--- src/rtl/lc3_trap_sequencer.sv ---
// LC-3 TRAP microsequencer: accepts a zero-extended trap vector, reads the
// vector table entry, then commits the return PC to R7 and redirects fetch.
// The pipeline is stalled (BUSY) from the first FETCH cycle through COMMIT.
module lc3_trap_sequencer #(
  parameter int          TIMEOUT = 255,
  parameter logic [15:0] ERR_PC  = 16'h0200,
  parameter int          CNT_W   = 8
) (
  input  logic             CLK,
  input  logic             RST_N,
  input  logic             TRAP_VALID,
  output logic             TRAP_ACK,
  input  logic [15:0]      VEC_ADDR,
  input  logic [15:0]      RET_PC,
  input  logic             FLUSH,
  output logic             MEM_REQ,
  output logic [15:0]      MEM_ADDR,
  input  logic             MEM_RDY,
  input  logic [15:0]      MEM_DATA,
  output logic             R7_WE,
  output logic [15:0]      R7_DATA,
  output logic             PC_LD,
  output logic [15:0]      PC_OUT,
  output logic             BUSY,
  output logic             TRAP_ERR,
  output logic [CNT_W-1:0] TRAP_CNT
);

  // Timer only has to reach TIMEOUT, so size it to that.
  localparam int          TW  = (TIMEOUT < 2) ? 1 : $clog2(TIMEOUT + 1);
  localparam logic [TW-1:0] TMO = TW'(TIMEOUT);

  typedef enum logic [1:0] {
    IDLE   = 2'd0,
    FETCH  = 2'd1,
    COMMIT = 2'd2
  } state_t;

  state_t           state_q, state_d;
  logic [TW-1:0]    timer_q, timer_d;
  logic [15:0]      ret_q, ret_d;
  logic             mem_req_q, mem_req_d;
  logic [15:0]      mem_addr_q, mem_addr_d;   // doubles as the latched vector
  logic             r7_we_q, r7_we_d;
  logic [15:0]      r7_data_q, r7_data_d;
  logic             pc_ld_q, pc_ld_d;
  logic [15:0]      pc_out_q, pc_out_d;
  logic             err_q, err_d;
  logic [CNT_W-1:0] cnt_q, cnt_d;

  logic accept;
  logic commit_go;

  assign accept = (state_q == IDLE) && TRAP_VALID && !FLUSH;

  // Next-state and registered-output computation; every path starts from hold.
  always_comb begin
    state_d    = state_q;
    timer_d    = timer_q;
    ret_d      = ret_q;
    mem_req_d  = mem_req_q;
    mem_addr_d = mem_addr_q;
    r7_we_d    = 1'b0;
    r7_data_d  = r7_data_q;
    pc_ld_d    = 1'b0;
    pc_out_d   = pc_out_q;
    err_d      = err_q;
    cnt_d      = cnt_q;
    commit_go  = 1'b0;

    case (state_q)
      IDLE: begin
        if (accept) begin
          state_d    = FETCH;
          timer_d    = '0;
          ret_d      = RET_PC;
          mem_req_d  = 1'b1;
          mem_addr_d = {8'h00, VEC_ADDR[7:0]};
          // A fresh accept clears the sticky flag unless the vector is bad.
          err_d      = (VEC_ADDR[15:8] != 8'h00);
        end
      end

      FETCH: begin
        timer_d = timer_q + 1'b1;
        if (FLUSH) begin
          // Squash outranks read data: abandon without side effects.
          state_d   = IDLE;
          mem_req_d = 1'b0;
        end else if (MEM_RDY) begin
          // Data wins over a same-cycle timeout.
          commit_go = 1'b1;
          pc_out_d  = MEM_DATA;
        end else if (timer_q == TMO) begin
          commit_go = 1'b1;
          pc_out_d  = ERR_PC;
          err_d     = 1'b1;
        end
        if (commit_go) begin
          state_d   = COMMIT;
          mem_req_d = 1'b0;
          r7_we_d   = 1'b1;
          r7_data_d = ret_q;
          pc_ld_d   = 1'b1;
          cnt_d     = cnt_q + 1'b1;
        end
      end

      COMMIT: begin
        // Architecturally committed: FLUSH has no effect here.
        state_d = IDLE;
      end

      default: begin
        state_d   = IDLE;
        mem_req_d = 1'b0;
      end
    endcase
  end

  // State and output registers, cleared asynchronously.
  always_ff @(posedge CLK or negedge RST_N) begin
    if (!RST_N) begin
      state_q    <= IDLE;
      timer_q    <= '0;
      ret_q      <= '0;
      mem_req_q  <= 1'b0;
      mem_addr_q <= '0;
      r7_we_q    <= 1'b0;
      r7_data_q  <= '0;
      pc_ld_q    <= 1'b0;
      pc_out_q   <= '0;
      err_q      <= 1'b0;
      cnt_q      <= '0;
    end else begin
      state_q    <= state_d;
      timer_q    <= timer_d;
      ret_q      <= ret_d;
      mem_req_q  <= mem_req_d;
      mem_addr_q <= mem_addr_d;
      r7_we_q    <= r7_we_d;
      r7_data_q  <= r7_data_d;
      pc_ld_q    <= pc_ld_d;
      pc_out_q   <= pc_out_d;
      err_q      <= err_d;
      cnt_q      <= cnt_d;
    end
  end

  assign TRAP_ACK = (state_q == IDLE);
  assign BUSY     = (state_q != IDLE);
  assign MEM_REQ  = mem_req_q;
  assign MEM_ADDR = mem_addr_q;
  assign R7_WE    = r7_we_q;
  assign R7_DATA  = r7_data_q;
  assign PC_LD    = pc_ld_q;
  assign PC_OUT   = pc_out_q;
  assign TRAP_ERR = err_q;
  assign TRAP_CNT = cnt_q;

endmodule

--- config.mk ---
export PLATFORM = asap7
export DESIGN_NAME = lc3_trap_sequencer
export DESIGN_NICKNAME = d
export VERILOG_FILES = /design/src/rtl/lc3_trap_sequencer.sv
export SDC_FILE = /design/constraint.sdc
export NUM_CORES = 1
export LEC_CHECK = 0
export ABC_AREA = 0
export CORE_UTILIZATION = 55
export CORNER = WC
export CTS_BUF_LIST = BUFx16f_ASAP7_75t_R
export CTS_CLUSTER_DIAMETER = 8
export DETAILED_ROUTE_END_ITERATION = 8
export DONT_BUFFER_PORTS = 1
export PLACE_DENSITY = 0.76
export SLEW_MARGIN = 20
export SYNTH_ARGS = -nofsm -noshare
export SYNTH_HDL_FRONTEND = slang
export SYNTH_SLANG_ARGS = --single-unit
--- constraint.sdc ---
# times in ps, capacitances in fF
create_clock -name CLK -period 430 [get_ports CLK]
set_input_delay 21.5 -clock CLK [delete_from_list [all_inputs] [get_ports CLK]]
set_output_delay 21.5 -clock CLK [all_outputs]
set_load 0.5 [all_outputs]
# Word level (Yosys, flattened, before mapping)
# Cells that the tools add are included.
[totals] ff_bits=77 in_bits=53 out_inout_bits=62 elab_cells=60
[op_classes] addsub=2 n_eq_ne=8 n_mux=23 n_bitwise=2 reduce_logical=15
[ops] cell="2-to-1 mux 16 bit" n=2
[ops] cell="adder 8 x 1 -> 8 bit (second input constant)" n=2
[ops] cell="case mux 8 bit (2 select lines)" n=1
[ops] cell="2-to-1 mux 1 bit" n=13
[ops] cell="== test 8 bit (second input constant)" n=1
[ops] cell="2-to-1 mux 8 bit" n=1
[ops] cell="AND reduction 2 bit" n=4
[ops] cell="nonzero test 8 bit" n=1
[ops] cell="2-to-1 mux 2 bit" n=3
[ops] cell="!= test 2 bit (second input constant)" n=3
[ops] cell="AND reduction 3 bit" n=2
[ops] cell="nonzero test 2 bit" n=3
[ops] cell="AND reduction 5 bit" n=1
[ops] cell="case mux 2 bit (2 select lines)" n=1
[ops] cell="!= test 3 bit (second input constant)" n=1
[ops] cell="case mux 1 bit (3 select lines)" n=1
[ops] cell="== test 2 x 1 -> 1 bit (second input constant)" n=1
[ops] cell="== test 2 bit (second input constant)" n=1
[ops] cell="logical AND 1 bit" n=2
[ops] cell="zero test 2 bit" n=1
[ops] cell="!= test 2 x 1 -> 1 bit (second input constant)" n=1
[ops] cell="NOT 1 bit" n=2
[ops] cell="case mux 1 bit (2 select lines)" n=1
[ops] cell="zero test 1 bit" n=1

# Longest topological paths before layout
# Gate-level depths: netlist of the first run.
[logic_depth] word_depth=7 depth_mapped=7 depth_no_buf=5

# Least setup slack after synthesis of the first run
# OpenSTA, ideal clock, no wires.
[synth_timing] kind="register -> register" startpoint="reg timer_q[3]" endpoint="reg r7_data_q[10], in the netlist R7_DATA[10]" setup_ps=37.1 arrival_time_ps=419.4 t_required_ps=392.9 slack_ps=-26.6 path_stages_with_launch=8 n_path_buf=3 period_less_slack_ps=456.6 cell_sequence="DFFASRHQNx1 > OR5x1 > BUFx6f > OAI21x1 > NAND2x2 > BUFx6f > BUFx6f > AOI21x1"
[synth_between] elab_chain_len=6
[synth_lines] item="start, declared" line_no="40" rtl="logic [TW-1:0] timer_q, timer_d;"
[synth_lines] item="start signal, assigned" line_no="137" rtl="timer_q <= timer_d;"
[synth_lines] item="== test 8 bit" line_no="94" rtl="end else if (timer_q == TMO) begin"
[synth_lines] item="2-to-1 mux 1 bit" line_no="94"
[synth_lines] item="2-to-1 mux 1 bit" line_no="90" rtl="end else if (MEM_RDY) begin"
[synth_lines] item="2-to-1 mux 1 bit" line_no="86" rtl="if (FLUSH) begin"
[synth_lines] item="2-to-1 mux 1 bit" line_no="71" rtl="case (state_q)"
[synth_lines] item="AND reduction 2 bit (no line)"
[synth_lines] item="end signal, assigned" line_no="142" rtl="r7_data_q <= r7_data_d;"
[synth_lines] item="end, declared" line_no="45" rtl="logic [15:0] r7_data_q, r7_data_d;"
# No other way between the ends. The select of a mux whose other input is x is not followed.
# A chain may end at the register's enable or synchronous reset.

# Final worst setup path of the first run
[layout_timing] startpoint="reg timer_q[4]" endpoint="reg cnt_q[2], in the netlist TRAP_CNT[2]"
[layout_between] elab_chain_len=6
[layout_lines] item="== test 8 bit" line_no="94"
[layout_lines] item="2-to-1 mux 1 bit" line_no="94"
[layout_lines] item="2-to-1 mux 1 bit" line_no="90"
[layout_lines] item="2-to-1 mux 1 bit" line_no="86"
[layout_lines] item="2-to-1 mux 1 bit" line_no="71"
[layout_lines] item="AND reduction 2 bit (no line)"
[layout_lines] item="end signal, assigned" line_no="146" rtl="cnt_q <= cnt_d;"
[layout_lines] item="end, declared" line_no="49" rtl="logic [CNT_W-1:0] cnt_q, cnt_d;"
# No other way between the ends. The select of a mux whose other input is x is not followed.

==> flow_summary.json, run 1 <==
{
  "synth_top_area_cell": "DFFASRHQNx1",
  "vias": 3636,
  "initial_core_util_pct": 55.6,
  "critPathKind": "flip-flop to flip-flop",
  "maxSlewViolCount": 0,
  "dp_hpwl_um": 702,
  "row_count": 36,
  "vdd_drop_max_mv": 3.48,
  "grt_pass1_vias": 3499,
  "cts_sinks": 77,
  "synthAdderAreaFrac_pct": 0,
  "post-place-ws_ps": 25.0,
  "drc": 0,
  "min_period_ps": 415,
  "arrival_ps": 446,
  "cts_buffers": 9,
  "synth_top_area_share_pct": 55.3,
  "syn_inst": 352,
  "worstPathRequired_ps": 461,
  "routed_via_density": 6.28,
  "setup_viol_count_final": 0,
  "path_max_fanout": 10,
  "fin_skew_ps": 5.25,
  "cts_buffer_depth": 2,
  "grt_pass1_wl_um": 1620,
  "htreeDepth": 3,
  "synthXorXnorAreaFrac_pct": 2.13,
  "startpoint_type": "flip-flop",
  "synthSimpleGateAreaFrac_pct": 13.9,
  "firstDrtPassIters": 4,
  "grt_usage_pct": 9.10,
  "syn-cell-area_um2": 52.8,
  "maxSlewHeadroom_pct": 50.7,
  "coreArea_um2": 95.0,
  "fin_crit_sh_pct": 96.5,
  "synth_compound_area_share_pct": 16.9,
  "dieArea_um2": 139,
  "post_drt_wl_per_cell_um": 1.77,
  "p_leak_nw": 596,
  "drive_gt1_share_pct": 28.4,
  "p_per_area_mw_per_mm2": 8550,
  "holdCritPathClass": "primary input to asynchronous set/reset pin",
  "synth_seq_area_share_pct": 55.3,
  "power.total_mw": 0.564,
  "syn_to_final_growth_pct": 25.0,
  "synth_async_sr_flop_share_pct": 100,
  "grt_max_degree": 78,
  "ys_top_cells_by_area": "DFFASRHQNx1, INVx1, AO21x1, AOI21x1, AND3x1",
  "status": "complete, no violations",
  "gp_congestion": 0.566,
  "ff2ff_setup_slack_ps": 15,
  "ys.flop_type": "DFFASRHQNx1",
  "whs_ps": 4.38,
  "fmax_mhz": 2410,
  "ys_ff_latch": 77,
  "synth.distinct_cells": 28,
  "synth_comb_area_leader": "compound AO/OA/AOI/OAI gates",
  "insertion_delay_ps": 66,
  "clk_pin_slew_ps": 16,
  "setup_slack_ps": 15.2,
  "overflow": 0,
  "cts_root_buffer": "BUFx16f",
  "ys.warnings.count": 1,
  "drtIter0Drc": 101,
  "crit_path_end_kind": "flip-flop",
  "cts_tree": "built",
  "die_height_um": 11.8,
  "finalSetupTns_ps": 0,
  "diodes": 0,
  "synth_most_common_cell": "DFFASRHQNx1",
  "hold_viol": 0,
  "maxCapViolCount": 0,
  "synthTopCellsByCount": "DFFASRHQNx1, INVx1, AO21x1",
  "grt_setup_unrepaired": "no",
  "worst_slew_pin_slew_ps": 158,
  "io_buffers": 0,
  "wl_um": 1030,
  "die_x_um": 11.8,
  "syn_avg_cell_area_um2": 0.150,
  "nets": 555,
  "ant_nets": 0,
  "io_pins": 115
}
-- final timing paths --
| kind | end | start | cells after the start |
|---|---|---|---|
| min in group CLK | state_q[0]$_DFFE_PN0P_ | TRAP_VALID | 3 |
| min reg2reg | R7_DATA[0]$_DFFE_PN0P_ | R7_DATA[0]$_DFFE_PN0P_ | 1 |
| max reg2reg | TRAP_CNT[2]$_DFFE_PN0P_ | timer_q[4]$_DFFE_PN0P_ | 5 |
| max in group asynchronous | R7_DATA[0]$_DFFE_PN0P_ | RST_N | 2 |
| max | TRAP_CNT[2]$_DFFE_PN0P_ | timer_q[4]$_DFFE_PN0P_ | 5 |
| min | timer_q[4]$_DFFE_PN0P_ | RST_N | 2 |
-- state kept, by name, summed over array words and instances, names as in the netlist --
| signal | flops |
|---|---|
| TRAP_CNT | 8 |
| state_q | 2 |
| PC_LD | 1 |
| ret_q | 16 |
| TRAP_ERR | 1 |
| PC_OUT | 16 |
| timer_q | 8 |
| MEM_ADDR | 8 |
| R7_DATA | 16 |
| MEM_REQ | 1 |
-- final cells by class --
type / count / area [µm²]
clock inverter: 7 / 0.525
timing repair buffer: 96 / 7.38
clock buffer: 9 / 2.89
tie: 85 / 3.72
sequential: 77 / 29.2
multi-input combinational: 169 / 17.4
inverter: 64 / 2.81
tap: 72 / 2.10
fill: 478 / 29.0
-- cell families (layout without fill, tap and decap cells) --
group                     Yosys count  count (layout)
buffers and inverters             104             176
and+or+nand+nor                    80              80
AOI/OAI and AO/OA                  82              82
DFF                                77              77
other                               2              85
xor gates and xnor gates            7               7
-- layout by cell type, fill, tap and decap left out --
cell type    count
AND2x2          10
NAND2x2          1
BUFx3            1
OA31x2           1
BUFx2           90
AND3x1          20
OR4x1            9
DFFASRHQNx1     77
NAND2x1          8
INVx2            2
AND4x1           2
INVx6            1
NOR3x1           1
INVx4            1
BUFx5            1
BUFx8            1
NOR2x1          19
INVx1           64
BUFx16f          9
AO32x1          15
INVx3            3
TIELOx1          8
OAI22x1          3
OR3x1            7
OR5x1            2
OR2x2            1
OA211x2          6
XNOR2x2          7
AOI21x1         18
TIEHIx1         77
OA21x2           6
OAI21x1          8
AO21x1          25
BUFx6f           3
-- metal layers --
metal	part of all wire (%)	wire length, µm	vias up	GRT usage, %
M5	6.8	70	0	4.04
M2	33	336	1939	18.8
M1	-	-	1346	-
M3	49	503	274	18.7
M7	0	0	-	0
M4	11	116	77	3.34
M6	0	0	0	0
-- critical path, stage by stage, from the launching register on --
cell         delay (ps)
DFFASRHQNx1          90
OR5x1                94
OAI21x1              44
BUFx2                62
AND4x1               54
XNOR2x2              36
-- repair_timing --
action | in CTS | in global routing
endpoints found under the setup margin | 0 | 1
hold endpoints to repair | 117 | 0
setup buffers | 0 | 2
hold buffers | 74 | 0
-- report_power, final --
group,internal [mW],switching [mW],total [mW]
registers,0.210,0.0287,0.239
logic,0.0710,0.0654,0.137
clock network,0.117,0.0711,0.189
-- through the flow --
step	area [µm²]	instances	util (%)
after global routing	66.0	579	69.5
after CTS	65.8	577	69.3
final	66.0	579	69.5
after global placement	56.9	487	59.9
after detailed placement	56.9	487	59.9
after floorplan	56.6	435	-
(Power assumes the default switching activity.)
==> inputs of run 2 (changes only) <==
--- a/config.mk
+++ b/config.mk
@@ -12,6 +12,7 @@
 export CTS_CLUSTER_DIAMETER = 8
 export DETAILED_ROUTE_END_ITERATION = 8
 export DONT_BUFFER_PORTS = 1
+export MAX_ROUTING_LAYER = M5
 export PLACE_DENSITY = 0.76
 export SLEW_MARGIN = 20
 export SYNTH_ARGS = -nofsm -noshare
==> run 2 against run 1 <==
Clock skew fell by 0.69 ps. Die area is the same. Global-route usage grew 3.1 points. Setup slack worse by 0.063 ps. Critical endpoint unchanged. Critical path depth unchanged. Non-clock buffer count is the same. Sequential cell count unchanged. Utilization grew 0.17 points. Fmax is essentially flat.
==> flow_summary.json, run 2 (synthesized netlist as in run 1, its figures left out) <==
{
  "status": "complete, no violations",
  "grt_max_degree": 78,
  "post-place-ws_ps": 20.9,
  "clk_pin_slew_ps": 15,
  "die_height_um": 11.8,
  "path_max_fanout": 10,
  "critPathKind": "flip-flop to flip-flop",
  "final_common_cell": "BUFx2",
  "maxSlewHeadroom_pct": 44.5,
  "drtIter0Drc": 133,
  "finalSetupTns_ps": 0,
  "vias": 3632,
  "drive_gt1_share_pct": 28.5,
  "arrival_ps": 446,
  "clkPwrFrac_pct": 33.3,
  "grt_pass1_wl_um": 1650,
  "cpLargestDelayFamily": "simple AND/OR/NAND/NOR gates",
  "grt_usage_pct": 12.2,
  "wl_m4_um": 108,
  "vdd_drop_max_mv": 3.58,
  "wl_um": 1040,
  "hold_viol": 0,
  "gp_congestion": 0.630,
  "grt_pass1_vias": 3484,
  "fin_crit_sh_pct": 96.5,
  "p_per_area_mw_per_mm2": 8520,
  "sw_frac_of_total_pct": 29.2,
  "p_switching_mw": 0.165,
  "worst_slew_pin_slew_ps": 178,
  "row_count": 36,
  "htreeDepth": 3,
  "cp.buffers_inverters": 1,
  "nets": 555,
  "cp_slowest_cell": "OR5x1",
  "p_leak_nw": 596,
  "cts_tree": "built",
  "dieArea_um2": 139,
  "setup_slack_ps": 15.2,
  "ant_nets": 0,
  "cts_buffers": 9,
  "overflow": 0,
  "dp_hpwl_um": 694,
  "io_pins": 115,
  "maxSlewViolCount": 0,
  "ff2ff_setup_slack_ps": 15,
  "cts_root_buffer": "BUFx16f",
  "cts_buffer_depth": 2,
  "diodes": 0,
  "pwr-share-seq_pct": 42.4,
  "holdCritPathClass": "primary input to asynchronous set/reset pin",
  "grt_setup_unrepaired": "no",
  "io_buffers": 0,
  "firstDrtPassIters": 4,
  "m2Wirelength_um": 360,
  "min_period_ps": 415,
  "routed_via_density": 6.28,
  "worstPathRequired_ps": 461,
  "seqCellArea_um2": 29.2,
  "finish.utilization_pct": 69.7,
  "p_int_mw": 0.398,
  "cp_cell_sequence": "OR5x1 > OAI21x1 > BUFx2 > AND4x1 > XNOR2x2",
  "cp_slowest_stage_delay_ps": 93,
  "crit_path_end_kind": "flip-flop",
  "insertion_delay_ps": 65,
  "dr_wl_m3_um": 502,
  "cts_sinks": 77,
  "fmax_mhz": 2410,
  "coreArea_um2": 95.0,
  "syn_to_final_growth_pct": 25.3,
  "p_comb_share_pct": 24.3,
  "fin_skew_ps": 4.56,
  "setup_viol_count_final": 0,
  "maxCapViolCount": 0,
  "multi_input_area_um2": 17.4,
  "fillers": 474,
  "post_drt_wl_per_cell_um": 1.80,
  "startpoint_type": "flip-flop",
  "initial_core_util_pct": 55.6,
  "die_x_um": 11.8,
  "mostFrequentLayoutCells": "BUFx2, DFFASRHQNx1, TIEHIx1",
  "drc": 0
}
==> run 2: layout make-up <==
class	count	share of cell area, %
clock buffers	9	4.36
clock inverters	6	1.04
inverters	64	4.25
multi-input cells	169	26.3
flip-flops and latches	77	44.1
well taps	72	3.17
tie cells	85	5.62
repair buffers	96	11.1
==> run 2: metrics by stage <==
step	std cells	hold WS [ps]	instance area, µm²	total power [mW]
floorplan	435	-6.75	56.6	0.344
global placement	487	-3.03	56.9	0.349
detailed placement	487	-3.34	56.9	0.352
CTS	576	4.89	66.0	0.564
global route	578	6.85	66.2	0.582
finish	578	0.899	66.2	0.564
==> run 2: per-layer routing <==
metal | up-vias | track usage, % | part of all wire, %
M5 | 0 | 3.89 | 6.5
M2 | 1945 | 20.0 | 35
M3 | 267 | 18.9 | 48
M4 | 75 | 3.17 | 10
M6 | 0 | - | 0
M1 | 1345 | - | -
M7 | - | - | 0
==> run 2: repair_timing <==
| action | in CTS | in global routing |
|---|---|---|
| hold buffers | 74 | 0 |
| hold endpoints to repair | 117 | 0 |
| setup buffers | 0 | 2 |
| setup endpoints to repair | 0 | 1 |
==> run 2: final timing paths <==
check / cells past startpoint / from / endpoint
setup / recovery: 5 / timer_q[4]$_DFFE_PN0P_ / TRAP_CNT[2]$_DFFE_PN0P_
hold / removal: 2 / RST_N / TRAP_CNT[5]$_DFFE_PN0P_
setup reg to reg: 5 / timer_q[4]$_DFFE_PN0P_ / TRAP_CNT[2]$_DFFE_PN0P_
hold reg to reg: 1 / MEM_REQ$_DFFE_PN0P_ / MEM_REQ$_DFFE_PN0P_
max in group asynchronous: 2 / RST_N / ret_q[0]$_DFFE_PN0P_
min in group CLK: 3 / TRAP_VALID / state_q[0]$_DFFE_PN0P_
==> run 2: power by group through the flow <==
stage / Combinational (mW) / Clock [mW] / Sequential [mW]
2_1_floorplan: 0.103 / 0 / 0.241
3_3_place_gp: 0.109 / 0 / 0.240
3_5_place_dp: 0.111 / 0 / 0.241
4_1_cts: 0.136 / 0.189 / 0.239
5_1_grt: 0.146 / 0.194 / 0.242
6_report: 0.137 / 0.187 / 0.239
==> inputs of run 3 (changes only) <==
--- a/config.mk
+++ b/config.mk
@@ -6,14 +6,15 @@
 export NUM_CORES = 1
 export LEC_CHECK = 0
 export ABC_AREA = 0
-export CORE_UTILIZATION = 55
+export CORE_MARGIN = 0.5
+export CORE_UTILIZATION = 53
 export CORNER = WC
 export CTS_BUF_LIST = BUFx16f_ASAP7_75t_R
 export CTS_CLUSTER_DIAMETER = 8
 export DETAILED_ROUTE_END_ITERATION = 8
 export DONT_BUFFER_PORTS = 1
 export MAX_ROUTING_LAYER = M5
-export PLACE_DENSITY = 0.76
+export PLACE_DENSITY = 0.73
 export SLEW_MARGIN = 20
 export SYNTH_ARGS = -nofsm -noshare
 export SYNTH_HDL_FRONTEND = slang
==> run 3 against run 2 <==
Utilization is 1.3 points lower. Register-to-register slack improved by 5 ps. Fmax rose by 1.2%. Die area fell by 13%. Sequential cell count unchanged. Total power about the same. Setup slack better by 4.7 ps. Cell area shrank 0.26%. Critical path type unchanged. Critical endpoint is now ret_q[10]$_DFFE_PN0P_. Largest power group unchanged.
==> flow_summary.json, run 3 (synthesized netlist as in run 1, its figures left out) <==
{
  "cts_root_buffer": "BUFx16f",
  "wl_m4_um": 116,
  "holdCritPathClass": "primary input to asynchronous set/reset pin",
  "cp.buffers_inverters": 3,
  "p_leak_nw": 590,
  "maxSlewHeadroom_pct": 53.5,
  "nets": 554,
  "insertion_delay_ps": 64,
  "grt_max_degree": 78,
  "vdd_drop_max_mv": 4.55,
  "diodes": 0,
  "cts_buffers": 9,
  "cp_slowest_stage_delay_ps": 106,
  "mostFrequentLayoutCells": "BUFx2, DFFASRHQNx1, TIEHIx1",
  "final_common_cell": "BUFx2",
  "crit_path_end_kind": "flip-flop",
  "post_drt_wl_per_cell_um": 1.75,
  "grt_pass1_wl_um": 1650,
  "power.total_mw": 0.563,
  "timing.rr.start": "state_q[1]$_DFFE_PN0P_",
  "firstDrtPassIters": 4,
  "io_pins": 115,
  "arrival_ps": 465,
  "p_comb_share_pct": 24.0,
  "io_buffers": 0,
  "cts_tree": "built",
  "critPathKind": "flip-flop to flip-flop",
  "cpLargestDelayFamily": "buffers and inverters",
  "row_count": 36,
  "clk_pin_slew_ps": 15,
  "path_max_fanout": 30,
  "grt_pass1_vias": 3565,
  "drive_gt1_share_pct": 28.1,
  "worst_slew_pin_slew_ps": 149,
  "fin_skew_ps": 3.86,
  "status": "complete, no violations",
  "setup_viol_count_final": 0,
  "grt_usage_pct": 13.7,
  "hold_viol": 0,
  "wl_um": 1010,
  "worstPathRequired_ps": 485,
  "whs_ps": 5.24,
  "cts_buffer_depth": 2,
  "clkPwrFrac_pct": 33.4,
  "gp_congestion": 0.621,
  "die_height_um": 11.0,
  "syn_to_final_growth_pct": 25.0,
  "die_x_um": 11.0,
  "grt_setup_unrepaired": "no",
  "fmax_mhz": 2440,
  "sw_frac_of_total_pct": 29.3,
  "drc": 0,
  "cts_setup_buffers": 0,
  "pwr-share-seq_pct": 42.6,
  "dieArea_um2": 121,
  "reg2reg_depth": 6,
  "path_common_cell": "BUFx2",
  "cp.depth": 6,
  "maxSlewViolCount": 0,
  "ant_nets": 0,
  "worst_r2r_endpoint": "ret_q[10]$_DFFE_PN0P_",
  "htreeDepth": 3,
  "initial_core_util_pct": 54.7,
  "p_per_area_mw_per_mm2": 8540,
  "p_int_mw": 0.397,
  "cts_sinks": 77,
  "startpoint_type": "flip-flop",
  "dr_wl_m3_um": 499,
  "routed_via_density": 6.35,
  "drtIter0Drc": 79,
  "m2Wirelength_um": 343,
  "overflow": 0,
  "setup_slack_ps": 19.9,
  "dp_hpwl_um": 659,
  "top_layer": "M5",
  "fillers": 496,
  "post-place-ws_ps": 35.3,
  "fin_crit_sh_pct": 95.4,
  "coreArea_um2": 96.6,
  "vias": 3662,
  "cp_cell_sequence": "BUFx2 > AND4x1 > BUFx4 > NOR2x1 > AO21x1 > BUFx2",
  "p_switching_mw": 0.165,
  "min_period_ps": 410,
  "ff2ff_setup_slack_ps": 20,
  "cp_slowest_cell": "DFFASRHQNx1",
  "maxCapViolCount": 0
}
[run 3: worst max path at each step]
stage / startpoint / endpoint / slack (ps)
floorplan: timer_q[1]$_DFFE_PN0P_ / R7_DATA[10]$_DFFE_PN0P_ / -11
global placement: TRAP_CNT[2]$_DFFE_PN0P_ / TRAP_CNT[6]$_DFFE_PN0P_ / 43
detailed placement: TRAP_CNT[1]$_DFFE_PN0P_ / TRAP_CNT[6]$_DFFE_PN0P_ / 35
CTS: state_q[1]$_DFFE_PN0P_ / ret_q[10]$_DFFE_PN0P_ / 15
global route: state_q[1]$_DFFE_PN0P_ / ret_q[10]$_DFFE_PN0P_ / 7
finish: state_q[1]$_DFFE_PN0P_ / ret_q[10]$_DFFE_PN0P_ / 20
[run 3: power groups by stage]
stage	clock [mW]	sequential [mW]	combinational [mW]
finish	0.188	0.240	0.135
global route	0.195	0.243	0.143
CTS	0.189	0.240	0.135
detailed placement	0	0.242	0.109
global placement	0	0.241	0.107
floorplan	0	0.241	0.103
[run 3: per-layer routing]
| layer | GRT usage, % | up-vias |
|---|---|---|
| M4 | 3.87 | 66 |
| M2 | 23.2 | 1974 |
| M7 | - | - |
| M6 | - | 0 |
| M3 | 21.1 | 279 |
| M5 | 3.56 | 0 |
| M1 | - | 1343 |
[run 3: worst register-to-register path: cells and delay by family, from the launching register on]
kind	cells	stage delay (ps)
buf+inv	3	162
flops	1	106
simple gates	2	94
compound gates	1	38
[run 3: layout make-up]
type | instances | area, µm² | share of cell area [%]
Clock inverter | 6 | 0.685 | 1.04
Clock buffer | 9 | 2.89 | 4.37
Tap cell | 72 | 2.10 | 3.18
Timing Repair Buffer | 95 | 7.20 | 10.9
Sequential cell | 77 | 29.2 | 44.2
Inverter | 64 | 2.81 | 4.26
Tie cell | 85 | 3.72 | 5.63
Multi-Input combinational cell | 169 | 17.4 | 26.4
[run 3: repair_timing]
item | 4_1_cts | 5_1_grt
endpoints found under the hold margin | 117 | 0
endpoints found under the setup margin | 0 | 2
hold buffers | 74 | 0
[run 3: stage by stage]
step | cells | utilization (%) | setup TNS [ps] | area (µm²)
6_report | 577 | 68.3 | 0 | 66.0
5_1_grt | 577 | 68.3 | 0 | 66.0
4_1_cts | 577 | 68.3 | 0 | 66.0
3_5_place_dp | 488 | 58.9 | 0 | 56.9
3_3_place_gp | 488 | 58.9 | 0 | 56.9
2_1_floorplan | 435 | - | -233 | 56.6
